Note: the PDK is modified. The flow below ran on ASAP7 with modified .lib files, in which the cells' delays, pin capacitances and power were randomly rescaled. The results are therefore not those of the original ASAP7. The other PDK files (.lef, .gds, wire RC) are unchanged.

File: config.mk
export PLATFORM = asap7
export DESIGN_NAME = parity_frame_ctrl
export DESIGN_NICKNAME = d
export VERILOG_FILES = /design/src/rtl/parity_frame_ctrl.sv
export SDC_FILE = /design/constraint.sdc
export NUM_CORES = 1
export LEC_CHECK = 0
export ABC_CLOCK_PERIOD_IN_PS = 690
export BUFFER_PORTS_ARGS = -buffer_cell BUFx2_ASAP7_75t_R
export CAP_MARGIN = 20
export CELL_PAD_IN_SITES_DETAIL_PLACEMENT = 0
export CELL_PAD_IN_SITES_GLOBAL_PLACEMENT = 2
export CORE_MARGIN = 0.75
export CORE_UTILIZATION = 40
export CORNER = TC
export CTS_CLUSTER_DIAMETER = 10
export DETAILED_ROUTE_END_ITERATION = 10
export PLACE_DENSITY_LB_ADDON = 0.12
export SKIP_LAST_GASP = 1
export SLEW_MARGIN = 20
export SYNTH_ARGS = -nofsm -noshare
export SYNTH_HDL_FRONTEND = slang
export SYNTH_SLANG_ARGS = --single-unit
export TC_NLDM_LIB_FILES = /design/modified/asap7sc7p5t_AO_RVT_TT_nldm_211120.lib /design/modified/asap7sc7p5t_INVBUF_RVT_TT_nldm_220122.lib /design/modified/asap7sc7p5t_OA_RVT_TT_nldm_211120.lib /design/modified/asap7sc7p5t_SIMPLE_RVT_TT_nldm_211120.lib /design/modified/asap7sc7p5t_SEQ_RVT_TT_nldm_220123.lib
File: constraint.sdc
# times in ps, capacitances in fF
create_clock -name clk -period 690 [get_ports clk]
set_clock_uncertainty 5 [all_clocks]
set_input_delay 34.5 -clock clk [delete_from_list [all_inputs] [get_ports clk]]
set_output_delay 34.5 -clock clk [all_outputs]
set_load 1 [all_outputs]
File: src/rtl/parity_frame_ctrl.sv
// rtl/parity_frame_ctrl.sv - word-to-serial frame sequencer with appended even/odd parity bit
module parity_frame_ctrl #(
    parameter int WIDTH = 8,
    parameter int CNT_W = 16
) (
    input  logic             clk,
    input  logic             rst_n,
    input  logic [WIDTH-1:0] in_data,
    input  logic             in_valid,
    output logic             in_ready,
    input  logic             odd_sel,
    output logic             ser_out,
    output logic             ser_valid,
    output logic             ser_last,
    input  logic             ser_ready,
    output logic             busy,
    output logic [CNT_W-1:0] frame_cnt
);

    localparam int BW = (WIDTH > 1) ? $clog2(WIDTH) : 1;
    localparam logic [BW-1:0] LAST_BIT = BW'(WIDTH - 1);

    typedef enum logic [1:0] {
        IDLE   = 2'd0,
        DATA   = 2'd1,
        PARITY = 2'd2
    } state_t;

    state_t           state;
    logic [WIDTH-1:0] shreg;
    logic [BW-1:0]    cnt;
    logic             acc;
    logic             ser_out_q;
    logic             ser_valid_q;
    logic             ser_last_q;
    logic             accept;
    logic             beat;

    // A new word can enter from idle, or on the edge that consumes the parity beat.
    assign in_ready  = (state == IDLE) || ((state == PARITY) && ser_ready);
    assign accept    = in_valid && in_ready;
    assign beat      = ser_valid_q && ser_ready;

    assign ser_out   = ser_out_q;
    assign ser_valid = ser_valid_q;
    assign ser_last  = ser_last_q;
    assign busy      = (state != IDLE);

    // Frame sequencer: the serial outputs are registered alongside the state,
    // so the next bit to present is computed here from the current datapath.
    always_ff @(posedge clk or negedge rst_n) begin
        if (!rst_n) begin
            state       <= IDLE;
            shreg       <= '0;
            cnt         <= '0;
            acc         <= 1'b0;
            frame_cnt   <= '0;
            ser_out_q   <= 1'b0;
            ser_valid_q <= 1'b0;
            ser_last_q  <= 1'b0;
        end else begin
            case (state)
                IDLE: begin
                    if (accept) begin
                        shreg       <= in_data;
                        acc         <= odd_sel;
                        cnt         <= '0;
                        state       <= DATA;
                        ser_out_q   <= in_data[0];
                        ser_valid_q <= 1'b1;
                        ser_last_q  <= 1'b0;
                    end
                end
                DATA: begin
                    if (beat) begin
                        shreg <= shreg >> 1;
                        acc   <= acc ^ shreg[0];
                        cnt   <= cnt + 1'b1;
                        if (cnt == LAST_BIT) begin
                            // Parity bit includes the data bit being consumed now.
                            state      <= PARITY;
                            ser_out_q  <= acc ^ shreg[0];
                            ser_last_q <= 1'b1;
                        end else begin
                            ser_out_q <= shreg[1];
                        end
                    end
                end
                PARITY: begin
                    if (beat) begin
                        frame_cnt <= frame_cnt + 1'b1;
                        if (in_valid) begin
                            shreg       <= in_data;
                            acc         <= odd_sel;
                            cnt         <= '0;
                            state       <= DATA;
                            ser_out_q   <= in_data[0];
                            ser_valid_q <= 1'b1;
                            ser_last_q  <= 1'b0;
                        end else begin
                            state       <= IDLE;
                            ser_out_q   <= 1'b0;
                            ser_valid_q <= 1'b0;
                            ser_last_q  <= 1'b0;
                        end
                    end
                end
                default: begin
                    state       <= IDLE;
                    ser_out_q   <= 1'b0;
                    ser_valid_q <= 1'b0;
                    ser_last_q  <= 1'b0;
                end
            endcase
        end
    end

endmodule

File: asap7_excerpts/config.mk
# Excerpt of asap7/config.mk
# A value set with ?= is a default, which the design's own settings replace.
export DONT_USE_CELLS          = *x1p*_ASAP7* *xp*_ASAP7*
export DONT_USE_CELLS          += SDF* ICG*
export MIN_ROUTING_LAYER       ?= M2
export MIN_CLK_ROUTING_LAYER   ?= M4
export MAX_ROUTING_LAYER       ?= M7
File: asap7_excerpts/tech.lef
# Excerpt of asap7/lef/asap7_tech_1x_201209.lef
LAYER M1
  TYPE ROUTING ;
  DIRECTION VERTICAL ;
  PITCH 0.036 ;
  WIDTH 0.018 ;
END M1
LAYER M2
  TYPE ROUTING ;
  DIRECTION HORIZONTAL ;
  WIDTH 0.018 ;
  PITCH 0.045 0.036 ;
END M2
LAYER M3
  TYPE ROUTING ;
  DIRECTION VERTICAL ;
  PITCH 0.036 ;
  WIDTH 0.018 ;
END M3
LAYER M4
  TYPE ROUTING ;
  DIRECTION HORIZONTAL ;
  PITCH 0.048 ;
  WIDTH 0.024 ;
END M4
LAYER M5
  TYPE ROUTING ;
  DIRECTION VERTICAL ;
  PITCH 0.048 ;
  WIDTH 0.024 ;
END M5
LAYER M6
  TYPE ROUTING ;
  DIRECTION HORIZONTAL ;
  PITCH 0.064 ;
  WIDTH 0.032 ;
END M6
LAYER M7
  TYPE ROUTING ;
  DIRECTION VERTICAL ;
  PITCH 0.064 ;
  WIDTH 0.032 ;
  TYPE ROUTING ;
  DIRECTION VERTICAL ;
END M7
# Excerpt of asap7/lef/asap7sc7p5t_28_R_1x_220121a.lef
SITE asap7sc7p5t
  CLASS CORE ;
  SIZE 0.054 BY 0.270 ;
END asap7sc7p5t
File: asap7_excerpts/setRC.tcl
# Excerpt of asap7/setRC.tcl
# kohm/um and fF/um, for estimates until the routed wires are extracted.
set_layer_rc -layer M2 -resistance 4.62311E-02 -capacitance 1.84542E-01
set_layer_rc -layer M3 -resistance 3.63251E-02 -capacitance 1.53955E-01
set_layer_rc -layer M4 -resistance 2.03083E-02 -capacitance 1.89434E-01
set_layer_rc -layer M5 -resistance 1.93005E-02 -capacitance 1.71593E-01
set_layer_rc -layer M6 -resistance 1.18619E-02 -capacitance 1.76146E-01
set_layer_rc -layer M7 -resistance 1.25311E-02 -capacitance 1.47030E-01
set_wire_rc -signal -resistance 3.23151E-02 -capacitance 1.73323E-01
set_wire_rc -clock -resistance 5.13971E-02 -capacitance 1.44549E-01
File: asap7_excerpts/modified/cells.lib
/* modified .lib (not the original values) */
/* An excerpt, not the whole library; the values are the modified ones that the flow read. Cells:
   for some kinds of gate, the type with the most total area after synthesis of run 1. It also
   covers part of the worst setup path after layout of run 1. Some of that path's arcs have their
   delay table, with only the index points near the path's slews and loads. Of an arc's conditions,
   only those that set its delay on the path are kept. Further tables are examples, with their first
   few index points only. All files have the units and conditions of the first. Everything else is
   left out. */
/* /design/modified/asap7sc7p5t_AO_RVT_TT_nldm_211120.lib (modified) */
library (asap7sc7p5t_AO_RVT_TT_nldm_211120) {
  delay_model : table_lookup;
  capacitive_load_unit (1,ff);
  leakage_power_unit : "1pW";
  time_unit : "1ps";
  voltage_unit : "1V";
  input_threshold_pct_fall : 50;
  input_threshold_pct_rise : 50;
  nom_voltage : 0.7;
  output_threshold_pct_fall : 50;
  output_threshold_pct_rise : 50;
  slew_lower_threshold_pct_fall : 10;
  slew_lower_threshold_pct_rise : 10;
  slew_upper_threshold_pct_fall : 90;
  slew_upper_threshold_pct_rise : 90;
  lu_table_template (delay_template_7x7_x1) {
    variable_1 : input_net_transition;
    variable_2 : total_output_net_capacitance;
  }
  cell (AOI21x1_ASAP7_75t_R) {
    area : 0.11664;
    leakage_power () {
      value : 158.699;
    }
    pin (Y) {
      direction : output;
      function : "(!A1 * !B) + (!A2 * !B)";
      timing () {
        related_pin : "A1";
        timing_sense : negative_unate;
        timing_type : combinational;
        cell_rise (delay_template_7x7_x1) {
          index_1 ("5, 10, 20");
          index_2 ("0.36, 0.72, 1.44");
          values ( \
            "10.7734, 12.7882, 16.6595", \
            "12.4179, 14.4135, 18.308", \
            "14.8715, 17.2739, 21.6018" \
          );
        }
      }
    }
    pin (A1) {
      direction : input;
      capacitance : 0.81214;
      rise_capacitance : 0.802146;
      fall_capacitance : 0.81214;
    }
    pin (A2) {
      direction : input;
      capacitance : 0.703201;
      rise_capacitance : 0.703201;
      fall_capacitance : 0.702599;
    }
    pin (B) {
      direction : input;
      capacitance : 0.82809;
      rise_capacitance : 0.82809;
      fall_capacitance : 0.826652;
    }
  }
}
/* /design/modified/asap7sc7p5t_INVBUF_RVT_TT_nldm_220122.lib (modified) */
library (asap7sc7p5t_INVBUF_RVT_TT_nldm_211120) {
  lu_table_template (delay_template_7x7_x1) {
    variable_1 : input_net_transition;
    variable_2 : total_output_net_capacitance;
  }
  power_lut_template (power_template_7x7_x1) {
    variable_1 : input_transition_time;
    variable_2 : total_output_net_capacitance;
  }
  cell (BUFx2_ASAP7_75t_R) {
    area : 0.0729;
    leakage_power () {
      value : 203.275;
    }
    pin (Y) {
      direction : output;
      function : "A";
      timing () {
        related_pin : "A";
        timing_sense : positive_unate;
        timing_type : combinational;
        cell_rise (delay_template_7x7_x1) {
          index_1 ("5, 10");
          index_2 ("1.44, 2.88, 5.76");
          values ( \
            "17.4819, 20.9046, 27.0723", \
            "19.317, 22.6678, 28.9485" \
          );
        }
      }
    }
    pin (A) {
      direction : input;
      capacitance : 0.357967;
      rise_capacitance : 0.357967;
      fall_capacitance : 0.357934;
    }
  }
  cell (INVx1_ASAP7_75t_R) {
    area : 0.04374;
    leakage_power () {
      value : 58.321;
    }
    pin (Y) {
      direction : output;
      function : "!A";
      timing () {
        related_pin : "A";
        timing_sense : negative_unate;
        timing_type : combinational;
        cell_fall (delay_template_7x7_x1) {
          index_1 ("80, 160");
          index_2 ("0.72, 1.44, 2.88, 5.76");
          values ( \
            "15.6218, 21.3461, 29.8769, 42.4282", \
            "20.2666, 28.115, 39.929, 57.3555" \
          );
        }
      }
      internal_power () {
        related_pin : "A";
        rise_power (power_template_7x7_x1) {
          index_1 ("5, 10, 20");
          index_2 ("0.72, 1.44");
          values ( \
            "0.138597, 0.142223", \
            "0.13251, 0.135931", \
            "0.130376, 0.132539" \
          );
        }
      }
    }
    pin (A) {
      direction : input;
      capacitance : 0.464946;
      rise_capacitance : 0.464946;
      fall_capacitance : 0.464735;
    }
  }
}
/* /design/modified/asap7sc7p5t_OA_RVT_TT_nldm_211120.lib (modified) */
library (asap7sc7p5t_OA_RVT_TT_nldm_211120) {
  lu_table_template (delay_template_7x7_x1) {
    variable_1 : input_net_transition;
    variable_2 : total_output_net_capacitance;
  }
  cell (OA211x2_ASAP7_75t_R) {
    area : 0.11664;
    leakage_power () {
      value : 160.03;
    }
    pin (Y) {
      direction : output;
      function : "(A1 * B * C) + (A2 * B * C)";
      timing () {
        related_pin : "A1";
        timing_sense : positive_unate;
        timing_type : combinational;
        cell_rise (delay_template_7x7_x1) {
          index_1 ("5, 10");
          index_2 ("1.44, 2.88");
          values ( \
            "40.6368, 47.1039", \
            "42.8133, 49.2885" \
          );
        }
      }
    }
    pin (A1) {
      direction : input;
      capacitance : 0.346545;
      rise_capacitance : 0.343017;
      fall_capacitance : 0.346545;
    }
    pin (A2) {
      direction : input;
      capacitance : 0.367005;
      rise_capacitance : 0.366822;
      fall_capacitance : 0.367005;
    }
    pin (B) {
      direction : input;
      capacitance : 0.279607;
      rise_capacitance : 0.279607;
      fall_capacitance : 0.27516;
    }
    pin (C) {
      direction : input;
      capacitance : 0.287162;
      rise_capacitance : 0.287162;
      fall_capacitance : 0.281058;
    }
  }
}
/* /design/modified/asap7sc7p5t_SIMPLE_RVT_TT_nldm_211120.lib (modified) */
library (asap7sc7p5t_SIMPLE_RVT_TT_nldm_211120) {
  lu_table_template (delay_template_7x7_x1) {
    variable_1 : input_net_transition;
    variable_2 : total_output_net_capacitance;
  }
  power_lut_template (power_template_7x7_x1) {
    variable_1 : input_transition_time;
    variable_2 : total_output_net_capacitance;
  }
  cell (AND3x1_ASAP7_75t_R) {
    area : 0.08748;
    leakage_power () {
      value : 142.072;
    }
    pin (Y) {
      direction : output;
      function : "(A * B * C)";
      timing () {
        related_pin : "A";
        timing_sense : positive_unate;
        timing_type : combinational;
        cell_rise (delay_template_7x7_x1) {
          index_1 ("5, 10, 20");
          index_2 ("0.72, 1.44, 2.88");
          values ( \
            "22.1222, 25.9425, 32.4757", \
            "23.431, 27.299, 33.7572", \
            "26.3258, 30.0825, 36.6044" \
          );
        }
      }
    }
    pin (A) {
      direction : input;
      capacitance : 0.548472;
      rise_capacitance : 0.547865;
      fall_capacitance : 0.548472;
    }
    pin (B) {
      direction : input;
      capacitance : 0.514304;
      rise_capacitance : 0.514304;
      fall_capacitance : 0.503224;
    }
    pin (C) {
      direction : input;
      capacitance : 0.51363;
      rise_capacitance : 0.51363;
      fall_capacitance : 0.501528;
    }
  }
  cell (NAND2x1_ASAP7_75t_R) {
    area : 0.08748;
    leakage_power () {
      value : 151.451;
    }
    pin (Y) {
      direction : output;
      function : "(!A) + (!B)";
      timing () {
        related_pin : "A";
        timing_sense : negative_unate;
        timing_type : combinational;
        cell_rise (delay_template_7x7_x1) {
          index_1 ("5, 10");
          index_2 ("0.72, 1.44, 2.88");
          values ( \
            "9.75447, 12.5408, 17.9754", \
            "11.3669, 14.2448, 19.6612" \
          );
        }
      }
    }
    pin (A) {
      direction : input;
      capacitance : 0.742637;
      rise_capacitance : 0.742637;
      fall_capacitance : 0.715478;
    }
    pin (B) {
      direction : input;
      capacitance : 0.742748;
      rise_capacitance : 0.741632;
      fall_capacitance : 0.742748;
    }
  }
  cell (NOR2x1_ASAP7_75t_R) {
    area : 0.08748;
    leakage_power () {
      value : 115.709;
    }
    pin (Y) {
      direction : output;
      function : "(!A * !B)";
      timing () {
        related_pin : "A";
        timing_sense : negative_unate;
        timing_type : combinational;
        cell_rise (delay_template_7x7_x1) {
          index_1 ("5, 10");
          index_2 ("0.72, 1.44, 2.88");
          values ( \
            "14.9088, 19.4157, 28.2944", \
            "17.3242, 21.8666, 30.7915" \
          );
        }
      }
    }
    pin (A) {
      direction : input;
      capacitance : 0.971319;
      rise_capacitance : 0.934831;
      fall_capacitance : 0.971319;
    }
    pin (B) {
      direction : input;
      capacitance : 0.986665;
      rise_capacitance : 0.986665;
      fall_capacitance : 0.984269;
    }
  }
  cell (OR3x1_ASAP7_75t_R) {
    area : 0.08748;
    pin (Y) {
      direction : output;
      function : "(A) + (B) + (C)";
      timing () {
        related_pin : "A";
        timing_sense : positive_unate;
        timing_type : combinational;
        cell_fall (delay_template_7x7_x1) {
          index_1 ("20, 40, 80");
          index_2 ("2.88, 5.76, 11.52");
          values ( \
            "59.9098, 75.6827, 104.979", \
            "68.5041, 84.2345, 113.58", \
            "81.3934, 97.7118, 127.297" \
          );
        }
      }
    }
    pin (A) {
      direction : input;
      capacitance : 0.443632;
      rise_capacitance : 0.443632;
      fall_capacitance : 0.442059;
    }
    pin (B) {
      direction : input;
      capacitance : 0.414797;
      rise_capacitance : 0.406307;
      fall_capacitance : 0.414797;
    }
    pin (C) {
      direction : input;
      capacitance : 0.415011;
      rise_capacitance : 0.40573;
      fall_capacitance : 0.415011;
    }
  }
  cell (OR5x1_ASAP7_75t_R) {
    area : 0.11664;
    leakage_power () {
      value : 76.0539;
    }
    pin (Y) {
      direction : output;
      function : "(A) + (B) + (C) + (D) + (E)";
      timing () {
        related_pin : "A";
        timing_sense : positive_unate;
        timing_type : combinational;
        cell_fall (delay_template_7x7_x1) {
          index_1 ("20, 40");
          index_2 ("2.88, 5.76, 11.52");
          values ( \
            "78.7479, 96.9088, 128.356", \
            "86.7105, 105.132, 136.591" \
          );
        }
      }
    }
    pin (A) {
      direction : input;
      capacitance : 0.387496;
      rise_capacitance : 0.387496;
      fall_capacitance : 0.386473;
    }
    pin (B) {
      direction : input;
      capacitance : 0.35225;
      rise_capacitance : 0.343617;
      fall_capacitance : 0.35225;
    }
    pin (C) {
      direction : input;
      capacitance : 0.351004;
      rise_capacitance : 0.342124;
      fall_capacitance : 0.351004;
    }
    pin (D) {
      direction : input;
      capacitance : 0.351477;
      rise_capacitance : 0.342781;
      fall_capacitance : 0.351477;
    }
    pin (E) {
      direction : input;
      capacitance : 0.379458;
      rise_capacitance : 0.370132;
      fall_capacitance : 0.379458;
    }
  }
  cell (TIEHIx1_ASAP7_75t_R) {
    area : 0.04374;
    leakage_power () {
      value : 1.42047;
    }
    pin (H) {
      direction : output;
      function : "1";
    }
  }
  cell (XNOR2x1_ASAP7_75t_R) {
    area : 0.17496;
    pin (Y) {
      direction : output;
      function : "(A * B) + (!A * !B)";
      timing () {
        related_pin : "B";
        timing_sense : negative_unate;
        timing_type : combinational;
        when : "!A";
        cell_rise (delay_template_7x7_x1) {
          index_1 ("20, 40, 80");
          index_2 ("0.72, 1.44");
          values ( \
            "13.9732, 17.0987", \
            "17.5456, 21.2578", \
            "22.6463, 27.2954" \
          );
        }
      }
    }
    pin (A) {
      direction : input;
      capacitance : 1.3676;
      rise_capacitance : 1.33772;
      fall_capacitance : 1.3676;
    }
    pin (B) {
      direction : input;
      capacitance : 1.36472;
      rise_capacitance : 1.3549;
      fall_capacitance : 1.36472;
    }
  }
  cell (XNOR2x2_ASAP7_75t_R) {
    area : 0.16038;
    leakage_power () {
      value : 295.671;
    }
    pin (Y) {
      direction : output;
      function : "(A * B) + (!A * !B)";
      internal_power () {
        related_pin : "B";
        when : "!A";
        rise_power (power_template_7x7_x1) {
          index_1 ("5, 10, 20");
          index_2 ("1.44, 2.88");
          values ( \
            "0.323196, 0.328369", \
            "0.320583, 0.325542", \
            "0.316735, 0.321694" \
          );
        }
      }
    }
    pin (A) {
      direction : input;
      capacitance : 0.87539;
      rise_capacitance : 0.871554;
      fall_capacitance : 0.87539;
    }
    pin (B) {
      direction : input;
      capacitance : 0.846313;
      rise_capacitance : 0.846313;
      fall_capacitance : 0.752193;
    }
  }
}
/* /design/modified/asap7sc7p5t_SEQ_RVT_TT_nldm_220123.lib (modified) */
library (asap7sc7p5t_SEQ_RVT_TT_nldm_220123) {
  lu_table_template (delay_template_7x7) {
    variable_1 : input_net_transition;
    variable_2 : total_output_net_capacitance;
  }
  power_lut_template (passive_power_template_7x1) {
    variable_1 : input_transition_time;
  }
  cell (DFFASRHQNx1_ASAP7_75t_R) {
    area : 0.37908;
    leakage_power () {
      value : 268.356;
    }
    pin (QN) {
      direction : output;
      function : "IQN";
      timing () {
        related_pin : "CLK";
        timing_sense : non_unate;
        timing_type : rising_edge;
        cell_rise (delay_template_7x7) {
          index_1 ("20, 40");
          index_2 ("2.88, 5.76, 11.52");
          values ( \
            "100.234, 120.402, 155.149", \
            "108.205, 128.378, 163.091" \
          );
        }
      }
    }
    pin (CLK) {
      direction : input;
      capacitance : 0.342545;
      rise_capacitance : 0.342545;
      fall_capacitance : 0.341211;
      internal_power () {
        when : "(!D * !RESETN * !SETN * !QN)";
        rise_power (passive_power_template_7x1) {
          index_1 ("5, 10, 20");
          values ( \
            "0.296386, 0.29316, 0.287743" \
          );
        }
      }
    }
    pin (D) {
      direction : input;
      capacitance : 0.415642;
      rise_capacitance : 0.415642;
      fall_capacitance : 0.413479;
    }
    pin (RESETN) {
      direction : input;
      capacitance : 0.547445;
      rise_capacitance : 0.547445;
      fall_capacitance : 0.54562;
    }
    pin (SETN) {
      direction : input;
      capacitance : 0.798793;
      rise_capacitance : 0.797158;
      fall_capacitance : 0.798793;
    }
    ff (IQN,IQNN) {
      clear : "!SETN";
      clocked_on : "CLK";
      next_state : "!D";
      preset : "!RESETN";
    }
  }
}
(results with the modified .lib)
Word level (Yosys, flattened, before mapping)
Cells that the tools add are included.
{ "word_totals": {"ff_bits": 33, "in_bits": 13, "output_inout_bits": 21, "word_cells": 68} }
{ "op_classes": {"add_sub_neg": 2, "eq_ne": 8, "mux": 36, "bitwise_logic": 2, "reduce_logical": 12} }
{ "ops": {"columns": ["cell", "count"], "rows": [
  ["two-way mux 8 bit", 4],
  ["one-hot mux 8 bit (3 select lines)", 1],
  ["two-way mux 1 bit", 17],
  ["adder 16 x 1 -> 16 bit (second input constant)", 1],
  ["two-way mux 3 bit", 4],
  ["one-hot mux 1 bit (3 select lines)", 4],
  ["inequality test 2 bit (second input constant)", 5],
  ["one-hot mux 3 bit (3 select lines)", 1],
  ["two-way mux 2 bit", 4],
  ["one-hot mux 2 bit (3 select lines)", 1],
  ["AND reduction 3 bit", 2],
  ["AND reduction 5 bit", 1],
  ["AND reduction 4 bit", 1],
  ["adder 3 x 1 -> 3 bit (second input constant)", 1],
  ["== test 3 bit (second input constant)", 1],
  ["logical AND 1 bit", 3],
  ["nonzero test 3 bit", 1],
  ["== test 2 x 1 -> 1 bit (second input constant)", 1],
  ["== test 2 bit (second input constant)", 1],
  ["zero test 2 bit", 1],
  ["AND reduction 2 bit", 1],
  ["nonzero test 2 bit", 1],
  ["logical OR 1 bit", 1],
  ["inverter 1 bit", 1],
  ["bitwise XOR 1 bit", 1]
]} }

Longest topological paths before layout
Gate-level depths: netlist of run 1.
{ "logic_depth": {"depth_word": 6, "mapped_depth": 7, "mapped_depth_nobuf": 5} }

Least setup slack after synthesis of run 1
Ideal clock, no wire load.
{ "synth_timing": {"kind": "register -> register", "startpoint": "register frame_cnt[0]", "endpoint": "register frame_cnt[15]", "setup_time_ps": 35.7, "arrival_ps": 378.0, "required_time_ps": 649.3, "path_slack_ps": 271.4, "path_stages_with_launch": 7, "path_buffers": 1, "period_less_slack_ps": 418.6, "cell_sequence": "DFFASRHQNx1 > OR2x2 > OR5x1 > BUFx3 > OR3x1 > OR5x1 > XNOR2x1"} }
{ "synth_between": {"elab_chain_cells": 1} }
{ "synth_lines": {"columns": ["item", "line", "text"], "rows": [
  ["start: declaration", "17", "output logic [CNT_W-1:0] frame_cnt"],
  ["start signal: assignment", "91", "frame_cnt <= frame_cnt + 1'b1;"],
  ["adder 16 x 1 -> 16 bit", "91", null]
]} }
No other way between the ends.
A chain may end at the register's enable or synchronous reset.

Worst setup path in the final report of run 1
{ "layout_timing": {"startpoint": "register state[0]", "endpoint": "register frame_cnt[15]"} }
{ "layout_between": {"elab_chain_cells": 2} }
{ "layout_lines": {"columns": ["item", "line", "text"], "rows": [
  ["start: declaration", "29", "state_t state;"],
  ["start signal: assignment", "53", "state <= IDLE;"],
  ["start signal: assignment", "68", "state <= DATA;"],
  ["start signal: assignment", "81", "state <= PARITY;"],
  ["== test 2 bit", "62", "case (state)"],
  ["AND reduction 2 bit (no source line)", null, null]
]} }
No other way between the ends.

Cells and area after synthesis of run 1, for the excerpt's cell types
{ "synth_cells_by_type": {"columns": ["cell", "count", "total_area_um2"], "rows": [
  ["DFFASRHQNx1", 32, 12.131],
  ["XNOR2x2", 14, 2.245],
  ["INVx1", 27, 1.181],
  ["NAND2x1", 13, 1.137],
  ["OA211x2", 9, 1.050],
  ["BUFx2", 14, 1.021],
  ["AOI21x1", 8, 0.933],
  ["OR5x1", 4, 0.467],
  ["AND3x1", 5, 0.437],
  ["OR3x1", 5, 0.437],
  ["NOR2x1", 2, 0.175],
  ["XNOR2x1", 1, 0.175],
  ["TIEHIx1", 1, 0.044],
  ["types not in the excerpt (13)", 38, 3.980],
  ["total", 173, 25.413]
]} }

Cell delays on the worst setup path of the routed design of run 1
With extracted wires. A load is pins plus wire; the timer also models wire resistance, so a delay can differ from the table's value at that load.
{ "layout_path_start": {"kind": "register -> register", "launch_clock_arrival_ps": 44.3} }
{ "layout_arcs": {"columns": ["cell", "arc", "edges", "wire_delay_in_ps", "input_slew_ps", "load_cap_fF", "arc_delay_ps"], "rows": [
  ["DFFASRHQNx1", "CLK->QN", "rise->rise", 0.0, 22.0, 6.35, 124.6],
  ["INVx1", "A->Y", "rise->fall", 0.2, 99.7, 2.66, 30.8],
  ["OR5x1", "A->Y", "fall->fall", 0.2, 36.2, 4.53, 95.1],
  ["OR3x1", "A->Y", "fall->fall", 1.0, 70.0, 2.92, 78.2],
  ["OR5x1", "E->Y", "fall->fall", 0.3, 43.3, 1.39, 86.1],
  ["XNOR2x1", "B->Y", "fall->rise", 0.1, 33.3, 0.48, 15.2]
]} }
{ "layout_capture": {"arrival_ps": 476.2, "required_time_ps": 708.0, "path_slack_ps": 231.8} }

(results with the modified .lib)
==> results_dict.tcl, run 1 <==
set metrics [dict create \
    status "completed" \
    finalSetupViolCount 0 \
    antenna_left 0 \
    pwr-share-clk 0.106 \
    synth_cell_types 26 \
    max_cap_violations 0 \
    ys.warnings.count 1 \
    critPathKind "reg2reg" \
    wl_microns 444 \
    grt_use_m4 0.02733 \
    drv_slew 0 \
    dieWidth_microns 9.470 \
    syn_area_per_cell_sq_um 0.1469 \
    vias 1729 \
    track_usage 0.06494 \
    overflow 0 \
    netlist_instances 173 \
    worst-path-stages 5 \
    ys_async_sr_fraction 1.000 \
    routabilityCongestion 0.5445 \
    synth_area_leaders "DFFASRHQNx1, XNOR2x2, INVx1" \
    timing.final.ws_setup_ps 231.8 \
    crit_path_frequent_cell "OR5x1" \
    cts_resized 0 \
    viasPerCell 6.003 \
    grt_pass1_wl_microns 731 \
    cts_buffers 5 \
    critPathSlowestCell "DFFASRHQNx1" \
    dpl_cell_area_sq_um 29.76 \
    start_kind "register" \
    core_area_sq_um 62.15 \
    crit_fanout 11 \
    ios 34 \
    critPathMaxStageDelay_ps 125 \
    top_usage_layer "M2" \
    multiInputGateArea_sq_um 10.95 \
    numPortBuffers 33 \
    max_freq_ghz 2.182 \
    die_area_sq_um 89.68 \
    drive_above_1_share 0.3348 \
    die_h_microns 9.470 \
    clock_tree.root_cell "BUFx2" \
    drc 0 \
    dpl_worst_slack_ps 223.6 \
    nFillCells 358 \
    yosys.area.top_type "DFFASRHQNx1" \
    final.period_utilization 0.6641 \
    grt_util_m3 0.1236 \
    cts_tree "done" \
    path_cells "INVx1 > OR5x1 > OR3x1 > OR5x1 > XNOR2x1" \
    grt_max_degree 24 \
    cts_sinks 32 \
    synth.most_common_cell "DFFASRHQNx1" \
    p_switching_w 0.00005981 \
    n_antenna_cell 0 \
    initial_utilization 0.4089 \
    design_area_sq_um 30.34 \
    final_util 0.4882 \
    dpl.hpwl_microns 320.8 \
    ys_ff_latch 32 \
    r2r_slack_ps 232 \
    fin_setup_tns_ps 0 \
    r2r_start "state[0]" \
    layout_min_cycle_time_ps 458.2 \
    synth_top_flop_cell "DFFASRHQNx1" \
    pwr-share-comb 0.400 \
    wire_per_inst_microns 1.542 \
    syn_to_final_growth_pct 19.39 \
    worstMarginPinSlew_ps 119.2 \
    row_count 29 \
    drt_iter0_markers 69 \
    worstSkewPairLatency_ps 45 \
    syn_area_sq_um 25.41 \
    seq_area_sq_um 12.13 \
    seq_power_share 0.494 \
    end_kind "register" \
    rsz0062_at_grt "no" \
    finalHoldViolCount 0 \
    synth_top_area_share 0.4773 \
    crit_required_ps 708 \
    powerDensity_nw_per_um2 5836 \
    arrival_ps 476 \
    nets 245 \
    relSlewSlack 0.6274 \
    finalPower_w 0.0001771 \
    seq_area_frac_synth 0.4773 \
    power.internal_w 0.0001172 \
    p_leak_nw 22.38 \
    regToRegEndpoint "frame_cnt[15]" \
    cts_max_level 2 \
    ys_top_cells_by_count "DFFASRHQNx1, INVx1, BUFx2, XNOR2x2, NAND2x1" \
    dr.pass1.iters 2 \
    m2_usage 0.1398 \
    path_delay_family "simple AND/OR/NAND/NOR gates" \
    grt_pass1_vias 1680 \
    worst_r2r_path_depth 5 \
    cts.clk_slew.worst_paths_ps 22 \
    hold_path.class "in2async" \
    swShare 0.3378 \
    ir_worst_vdd_uv 911.3 \
    critPathBufInv 1 \
    ctsLongestPathBuffers 2 \
]
[worst max path at each step]
stage / start / endpoint / slack [ps]
global placement: state[0] / frame_cnt[15] / 235
global route: state[0] / frame_cnt[15] / 213
finish: state[0] / frame_cnt[15] / 232
CTS: state[0] / frame_cnt[15] / 230
floorplan: frame_cnt[0] / frame_cnt[15] / 271
detailed placement: state[0] / frame_cnt[15] / 224
[registers in the layout, indices dropped and copies added, names as in the netlist]
signal,count
shreg,8
ser_out,1
acc,1
cnt,3
state,2
ser_valid,1
frame_cnt,16
[final cells by class]
cell class / instances / area share
tap: 58 / 0.05574
multi-input combinational: 98 / 0.3609
inverter: 27 / 0.03892
clock buffer: 5 / 0.01201
tie: 32 / 0.04613
timing repair buffer: 36 / 0.08650
sequential: 32 / 0.3998
[cells in the final DEF (no fill, tap or decap)]
cell	synthesis	final
AND2x2	4	4
AND3x1	5	5
AND4x1	1	1
AO21x1	9	9
AO22x1	2	2
AO32x1	3	3
AOI21x1	8	8
AOI22x1	1	1
BUFx2	14	41
DFFASRHQNx1	32	32
INVx1	27	27
NAND2x1	13	13
NOR2x1	2	2
OA211x2	9	9
OA21x2	4	4
OA22x2	2	2
OA33x2	1	1
OAI21x1	4	4
OR2x2	2	2
OR3x1	5	5
OR4x1	4	4
OR5x1	4	4
TIEHIx1	1	32
XNOR2x1	1	1
XNOR2x2	14	14
[layer usage]
metal,vias to the layer above,wire length [microns]
M7,-,0
M6,0,0
M5,0,23
M4,23,30
M3,90,211
M2,960,177
M1,656,-
[kinds of logic (layout without fill, tap and decap cells)]
group | after synthesis | in the layout | synth area share
flip-flops | 32 | 32 | 0.4773
buffers and inverters | 42 | 68 | 0.09007
AO/OA/AOI/OAI | 43 | 43 | 0.1905
XOR/XNOR | 15 | 15 | 0.09524
other | 1 | 32 | 0.001721
AND/OR/NAND/NOR | 40 | 40 | 0.1452
[stage by stage]
step | hold WS, ps | std cells
2_1_floorplan | -0.7626 | 204
3_3_place_gp | 38.58 | 280
3_5_place_dp | 40.15 | 280
4_1_cts | 5.036 | 288
5_1_grt | 4.077 | 288
6_report | 5.746 | 288
[power by group through the flow]
stage	registers [W]	logic, W	clock network (W)
2_1_floorplan	0.0000858	0.0000675	0
3_3_place_gp	0.0000887	0.0000691	0
3_5_place_dp	0.0000892	0.0000705	0
4_1_cts	0.0000875	0.0000709	0.0000195
5_1_grt	0.0000885	0.0000757	0.0000210
6_report	0.0000875	0.0000708	0.0000188
[what timing repair did]
item                      CTS  global route
hold endpoints to repair   32             0
setup buffers               0             0
hold buffers                3             0
[worst reg2reg max path, stage by stage (launching register included)]
cell and delay, ps:
DFFASRHQNx1 125, INVx1 31, OR5x1 95, OR3x1 79, OR5x1 86, XNOR2x1 15
Power figures use the tool's default switching activity.
==> run 2: changes to the inputs <==
--- a/config.mk
+++ b/config.mk
@@ -5,13 +5,13 @@
 export SDC_FILE = /design/constraint.sdc
 export NUM_CORES = 1
 export LEC_CHECK = 0
-export ABC_CLOCK_PERIOD_IN_PS = 690
+export ABC_CLOCK_PERIOD_IN_PS = 480
 export BUFFER_PORTS_ARGS = -buffer_cell BUFx2_ASAP7_75t_R
 export CAP_MARGIN = 20
 export CELL_PAD_IN_SITES_DETAIL_PLACEMENT = 0
 export CELL_PAD_IN_SITES_GLOBAL_PLACEMENT = 2
 export CORE_MARGIN = 0.75
-export CORE_UTILIZATION = 40
+export CORE_UTILIZATION = 38
 export CORNER = TC
 export CTS_CLUSTER_DIAMETER = 10
 export DETAILED_ROUTE_END_ITERATION = 10
==> constraint.sdc (replaced) <==
# times in ps, capacitances in fF
create_clock -name clk -period 480 [get_ports clk]
set_clock_uncertainty 5 [all_clocks]
set_input_delay 24 -clock clk [delete_from_list [all_inputs] [get_ports clk]]
set_output_delay 24 -clock clk [all_outputs]
set_load 1 [all_outputs]
(results with the modified .lib)
==> results_dict.tcl, run 2 (synthesis gave the netlist of run 1 again) <==
set metrics [dict create \
    regMostFlops "frame_cnt" \
    finalPower_w 0.0002670 \
    pwr-share-clk 0.129 \
    drive_above_1_share 0.3598 \
    top_regs "frame_cnt: 16 flops, shreg: 8 flops, cnt: 3 flops" \
    layout_common_cells "BUFx2, DFFASRHQNx1, TIEHIx1" \
    max_freq_ghz 2.300 \
    crit_fanout 6 \
    layout_min_cycle_time_ps 434.8 \
    ctsLongestPathBuffers 2 \
    drv_slew 0 \
    seq_power_share 0.461 \
    layout_commonest_cell "BUFx2" \
    routabilityCongestion 0.5218 \
    ir_worst_vdd_uv 1597 \
    dr_wl_m3_microns 232 \
    fin_setup_tns_ps 0 \
    dp.cells 286 \
    track_usage 0.06644 \
    relSlewSlack 0.6192 \
    final.period_utilization 0.9059 \
    dieWidth_microns 9.677 \
    routedLengthm2_microns 177 \
    pwr-share-comb 0.410 \
    dpl_worst_slack_ps 52.02 \
    largest_reg_flops 16 \
    hold_path.class "in2reg" \
    syn_to_final_growth_pct 23.41 \
    grt_pass1_wl_microns 765 \
    wl_m4_microns 33 \
    cts_max_level 2 \
    start_kind "register" \
    wire_per_inst_microns 1.542 \
    critPathKind "reg2reg" \
    overflow 0 \
    nets 251 \
    crit_path_frequent_cell "OR3x1" \
    worstSkewPairLatency_ps 47 \
    grt_pass1_vias 1757 \
    arrival_ps 455 \
    antenna_left 0 \
    path_cells "OR2x2 > OR5x1 > BUFx6f > OR3x1 > OR3x1 > XNOR2x2" \
    initial_utilization 0.3848 \
    rsz0062_at_grt "no" \
    fin_cells 299 \
    ios 34 \
    p_switching_w 0.00009052 \
    timing.final.ws_setup_ps 45.17 \
    status "completed" \
    max_cap_violations 0 \
    wl_microns 461 \
    row_count 30 \
    finalHoldViolCount 0 \
    dr.pass1.iters 3 \
    dpl.hpwl_microns 329.7 \
    critPathSlowestCell "DFFASRHQNx1" \
    critPathBufInv 1 \
    p_leak_nw 25.13 \
    cts.clk_slew.worst_paths_ps 27 \
    grt_max_degree 33 \
    crit_required_ps 500 \
    viasPerCell 5.856 \
    drc 0 \
    path_delay_family "simple AND/OR/NAND/NOR gates" \
    vias 1751 \
    critPathMaxStageDelay_ps 99 \
    die_h_microns 9.677 \
    cts_buffers 5 \
    numPortBuffers 33 \
    die_area_sq_um 93.64 \
    powerDensity_nw_per_um2 8514 \
    finalSetupViolCount 0 \
    drt_iter0_markers 49 \
    hold_buffers 4 \
    worstMarginPinSlew_ps 121.9 \
    cts_sinks 32 \
    end_kind "register" \
    clock_tree.root_cell "BUFx2" \
    core_area_sq_um 66.05 \
    cts_resized 0 \
    power.internal_w 0.0001765 \
    swShare 0.3390 \
    n_antenna_cell 0 \
    cts_tree "done" \
    cts_setup_buffers 0 \
]
[run 2: layer usage]
layer / global-route usage / vias up / share of wire
M4: 0.02931 / 23 / 0.072
M6: 0 / 0 / 0
M3: 0.1346 / 67 / 0.50
M7: 0 / - / 0
M2: 0.1369 / 992 / 0.38
M5: 0.02400 / 0 / 0.039
M1: - / 669 / -
[run 2: power groups by stage]
stage	logic, W	clock network, W	registers [W]
floorplan	0.0000970	0	0.000123
global placement	0.000108	0	0.000125
detailed placement	0.000109	0	0.000126
CTS	0.000110	0.0000359	0.000123
global route	0.000117	0.0000383	0.000125
finish	0.000109	0.0000346	0.000123
[run 2: layout make-up]
cell class                      instances  area, sq um
Clock buffer                            6       0.4811
Clock inverter                          2       0.1166
Fill cell                             370        34.69
Inverter                               27        1.181
Multi-Input combinational cell         98        10.95
Sequential cell                        32        12.13
Tap cell                               60        1.750
Tie cell                               32        1.400
Timing Repair Buffer                   42        3.353
[run 2: path summary, 6_finish.rpt]
| kind | start | endpoint | slack (ps) | depth (start not counted) |
|---|---|---|---|---|
| hold reg to reg | shreg[2] | shreg[2] | 71 | 1 |
| setup / recovery | frame_cnt[0] | frame_cnt[6] | 45 | 6 |
| setup reg to reg | frame_cnt[0] | frame_cnt[6] | 45 | 6 |
| max in group asynchronous | rst_n | ser_valid | 418 | 4 |
| hold / removal | odd_sel | acc | 12 | 4 |
| min in group asynchronous | rst_n | ser_out | 12 | 4 |
[run 2: metrics by stage]
| stage | utilization | hold slack (ps) | cell area, sq um |
|---|---|---|---|
| floorplan | - | -11.26 | 26.77 |
| global placement | 0.4603 | 28.62 | 30.40 |
| detailed placement | 0.4603 | 29.20 | 30.40 |
| CTS | 0.4737 | 0.08429 | 31.29 |
| global route | 0.4748 | 6.929 | 31.36 |
| finish | 0.4748 | 11.89 | 31.36 |
[run 2: worst register-to-register path, stage delays in order, from the launching register on]
cell         delay, ps
DFFASRHQNx1         99
OR2x2               48
OR5x1               82
BUFx6f              28
OR3x1               59
OR3x1               60
XNOR2x2             33
==> run 3: changes to the inputs <==
--- a/config.mk
+++ b/config.mk
@@ -5,6 +5,7 @@
 export SDC_FILE = /design/constraint.sdc
 export NUM_CORES = 1
 export LEC_CHECK = 0
+export ABC_AREA = 1
 export ABC_CLOCK_PERIOD_IN_PS = 480
 export BUFFER_PORTS_ARGS = -buffer_cell BUFx2_ASAP7_75t_R
 export CAP_MARGIN = 20
==> constraint.sdc (replaced) <==
# times in ps, capacitances in fF
create_clock -name clk -period 480 [get_ports clk]
set_clock_uncertainty 5 [all_clocks]
set_input_delay 24 -clock clk [delete_from_list [all_inputs] [get_ports clk]]
set_output_delay 24 -clock clk [all_outputs]
set_load 5 [all_outputs]
(results with the modified .lib)
==> results_dict.tcl, run 3 <==
set metrics [dict create \
    status "completed" \
    wire_per_inst_microns 1.267 \
    row_count 32 \
    fin_setup_tns_ps 0 \
    die_area_sq_um 109.5 \
    powerDensity_nw_per_um2 10940 \
    ys_async_sr_fraction 1.000 \
    design_area_sq_um 36.29 \
    n_antenna_cell 0 \
    initial_utilization 0.3966 \
    drive_above_1_share 0.2805 \
    worst_r2r_path_depth 4 \
    ios 34 \
    hold_buffers 3 \
    syn_area_sq_um 30.53 \
    ir_worst_vdd_uv 2314 \
    crit_fanout 23 \
    nets 315 \
    die_h_microns 10.46 \
    synth.most_common_cell "INVx1" \
    ys_top_cells_by_count "INVx1, NAND2x1, DFFASRHQNx1" \
    viasPerCell 5.025 \
    crit_required_ps 492 \
    fin_cells 367 \
    end_kind "register" \
    top_regs "frame_cnt: 16 flops, shreg: 8 flops, cnt: 3 flops" \
    max_cap_violations 0 \
    wl_microns 465 \
    track_usage 0.05677 \
    drt_iter0_markers 21 \
    final.period_utilization 0.7054 \
    ctsLongestPathBuffers 2 \
    dp.cells 356 \
    dpl_cell_area_sq_um 35.44 \
    clock_tree.root_cell "BUFx2" \
    p_leak_nw 27.27 \
    drc 0 \
    vias 1844 \
    cts_max_level 2 \
    cts_tree "done" \
    dr.pass1.iters 3 \
    dpl.hpwl_microns 353.7 \
    hold_path.class "in2async" \
    finalSetupViolCount 0 \
    cts_resized 0 \
    r2r_slack_ps 141 \
    synth_area_leaders "DFFASRHQNx1, NAND2x1, INVx1" \
    overflow 0 \
    regMostFlops "frame_cnt" \
    rsz0062_at_grt "no" \
    dieWidth_microns 10.46 \
    synth_cell_types 22 \
    grt_pass1_vias 1816 \
    cts.clk_slew.worst_paths_ps 26 \
    cts_sinks 32 \
    start_kind "register" \
    syn_to_final_growth_pct 18.86 \
    numPortBuffers 33 \
    routabilityCongestion 0.5634 \
    layout_min_cycle_time_ps 338.6 \
    antenna_left 0 \
    seq_area_frac_synth 0.3973 \
    largest_reg_flops 16 \
    drv_slew 0 \
    cts_setup_buffers 0 \
    cts_buffers 5 \
    max_freq_ghz 2.953 \
    worstSkewPairLatency_ps 47 \
    ys_ff_latch 32 \
    netlist_instances 233 \
    layout_commonest_cell "INVx1" \
    regToRegEndpoint "shreg[1]" \
    final_util 0.4714 \
    grt_pass1_wl_microns 814 \
    critPathKind "reg2reg" \
    layout_common_cells "INVx1, NAND2x1, BUFx2" \
    yosys.area.top_type "DFFASRHQNx1" \
    worstMarginPinSlew_ps 127.1 \
    finalHoldViolCount 0 \
    syn_area_per_cell_sq_um 0.1310 \
    relSlewSlack 0.6029 \
    ys.warnings.count 1 \
    grt_max_degree 33 \
    arrival_ps 351 \
    core_area_sq_um 76.98 \
    synth_top_area_share 0.3973 \
    r2r_start "state[1]" \
    synth_top_flop_cell "DFFASRHQNx1" \
]
[run 3: worst max-delay path by stage]
stage,startpoint,endpoint,slack [ps]
3_3_place_gp,state[1],shreg[4],156
3_5_place_dp,state[1],cnt[1],150
4_1_cts,state[1],shreg[0],143
5_1_grt,state[1],shreg[4],128
2_1_floorplan,state[0],cnt[2],192
6_report,state[1],shreg[1],141
[run 3: logic make-up after synthesis]
family                    synth area share
xor gates and xnor gates           0.07880
buffers and inverters               0.1280
other                             0.001433
and+or+nand+nor                     0.2798
DFF                                 0.3973
AOI/OAI and AO/OA                   0.1146
[run 3: final cells by class]
| cell class | count | area (sq um) |
|---|---|---|
| fill | 454 | 40.69 |
| multi-input combinational | 126 | 14.45 |
| tie | 32 | 1.400 |
| tap | 64 | 1.866 |
| clock buffer | 8 | 0.6269 |
| inverter | 69 | 3.193 |
| timing repair buffer | 36 | 2.624 |
| sequential | 32 | 12.13 |
[run 3: per-stage QoR]
stage | hold WS [ps] | total power (W) | setup WS (ps)
6_report | 0.4984 | 0.0003969 | 141.4
4_1_cts | 1.652 | 0.0004018 | 142.8
3_3_place_gp | 29.81 | 0.0003659 | 156.2
2_1_floorplan | -11.26 | 0.0003461 | 192.0
5_1_grt | 0.1760 | 0.0004181 | 128.0
3_5_place_dp | 30.87 | 0.0003663 | 149.7
[run 3: critical path: stages, from the launching register on]
cell and delay [ps]:
DFFASRHQNx1 123, NAND2x2 37, AO21x2 49, NAND2x2 45, OAI21x1 41
[run 3: metal layers]
metal  part of all wire  routed length (microns)  global-route usage  up-vias
M7                    0                        0                   0        -
M6                    0                        0                   0        0
M5                0.032                       15             0.01953        0
M4                0.058                       27             0.02389       22
M3                 0.44                      203             0.09804       53
M2                 0.47                      220              0.1382      992
M1                    -                        -                   -      777
[run 3: report_power, final]
| part | switching, W | leakage, nW | internal, W |
|---|---|---|---|
| sequential | 0.0000197 | 5.19 | 0.000127 |
| combinational | 0.000137 | 21.2 | 0.0000773 |
| clock | 0.0000216 | 0.915 | 0.0000144 |
| total | 0.000179 | 27.3 | 0.000218 |
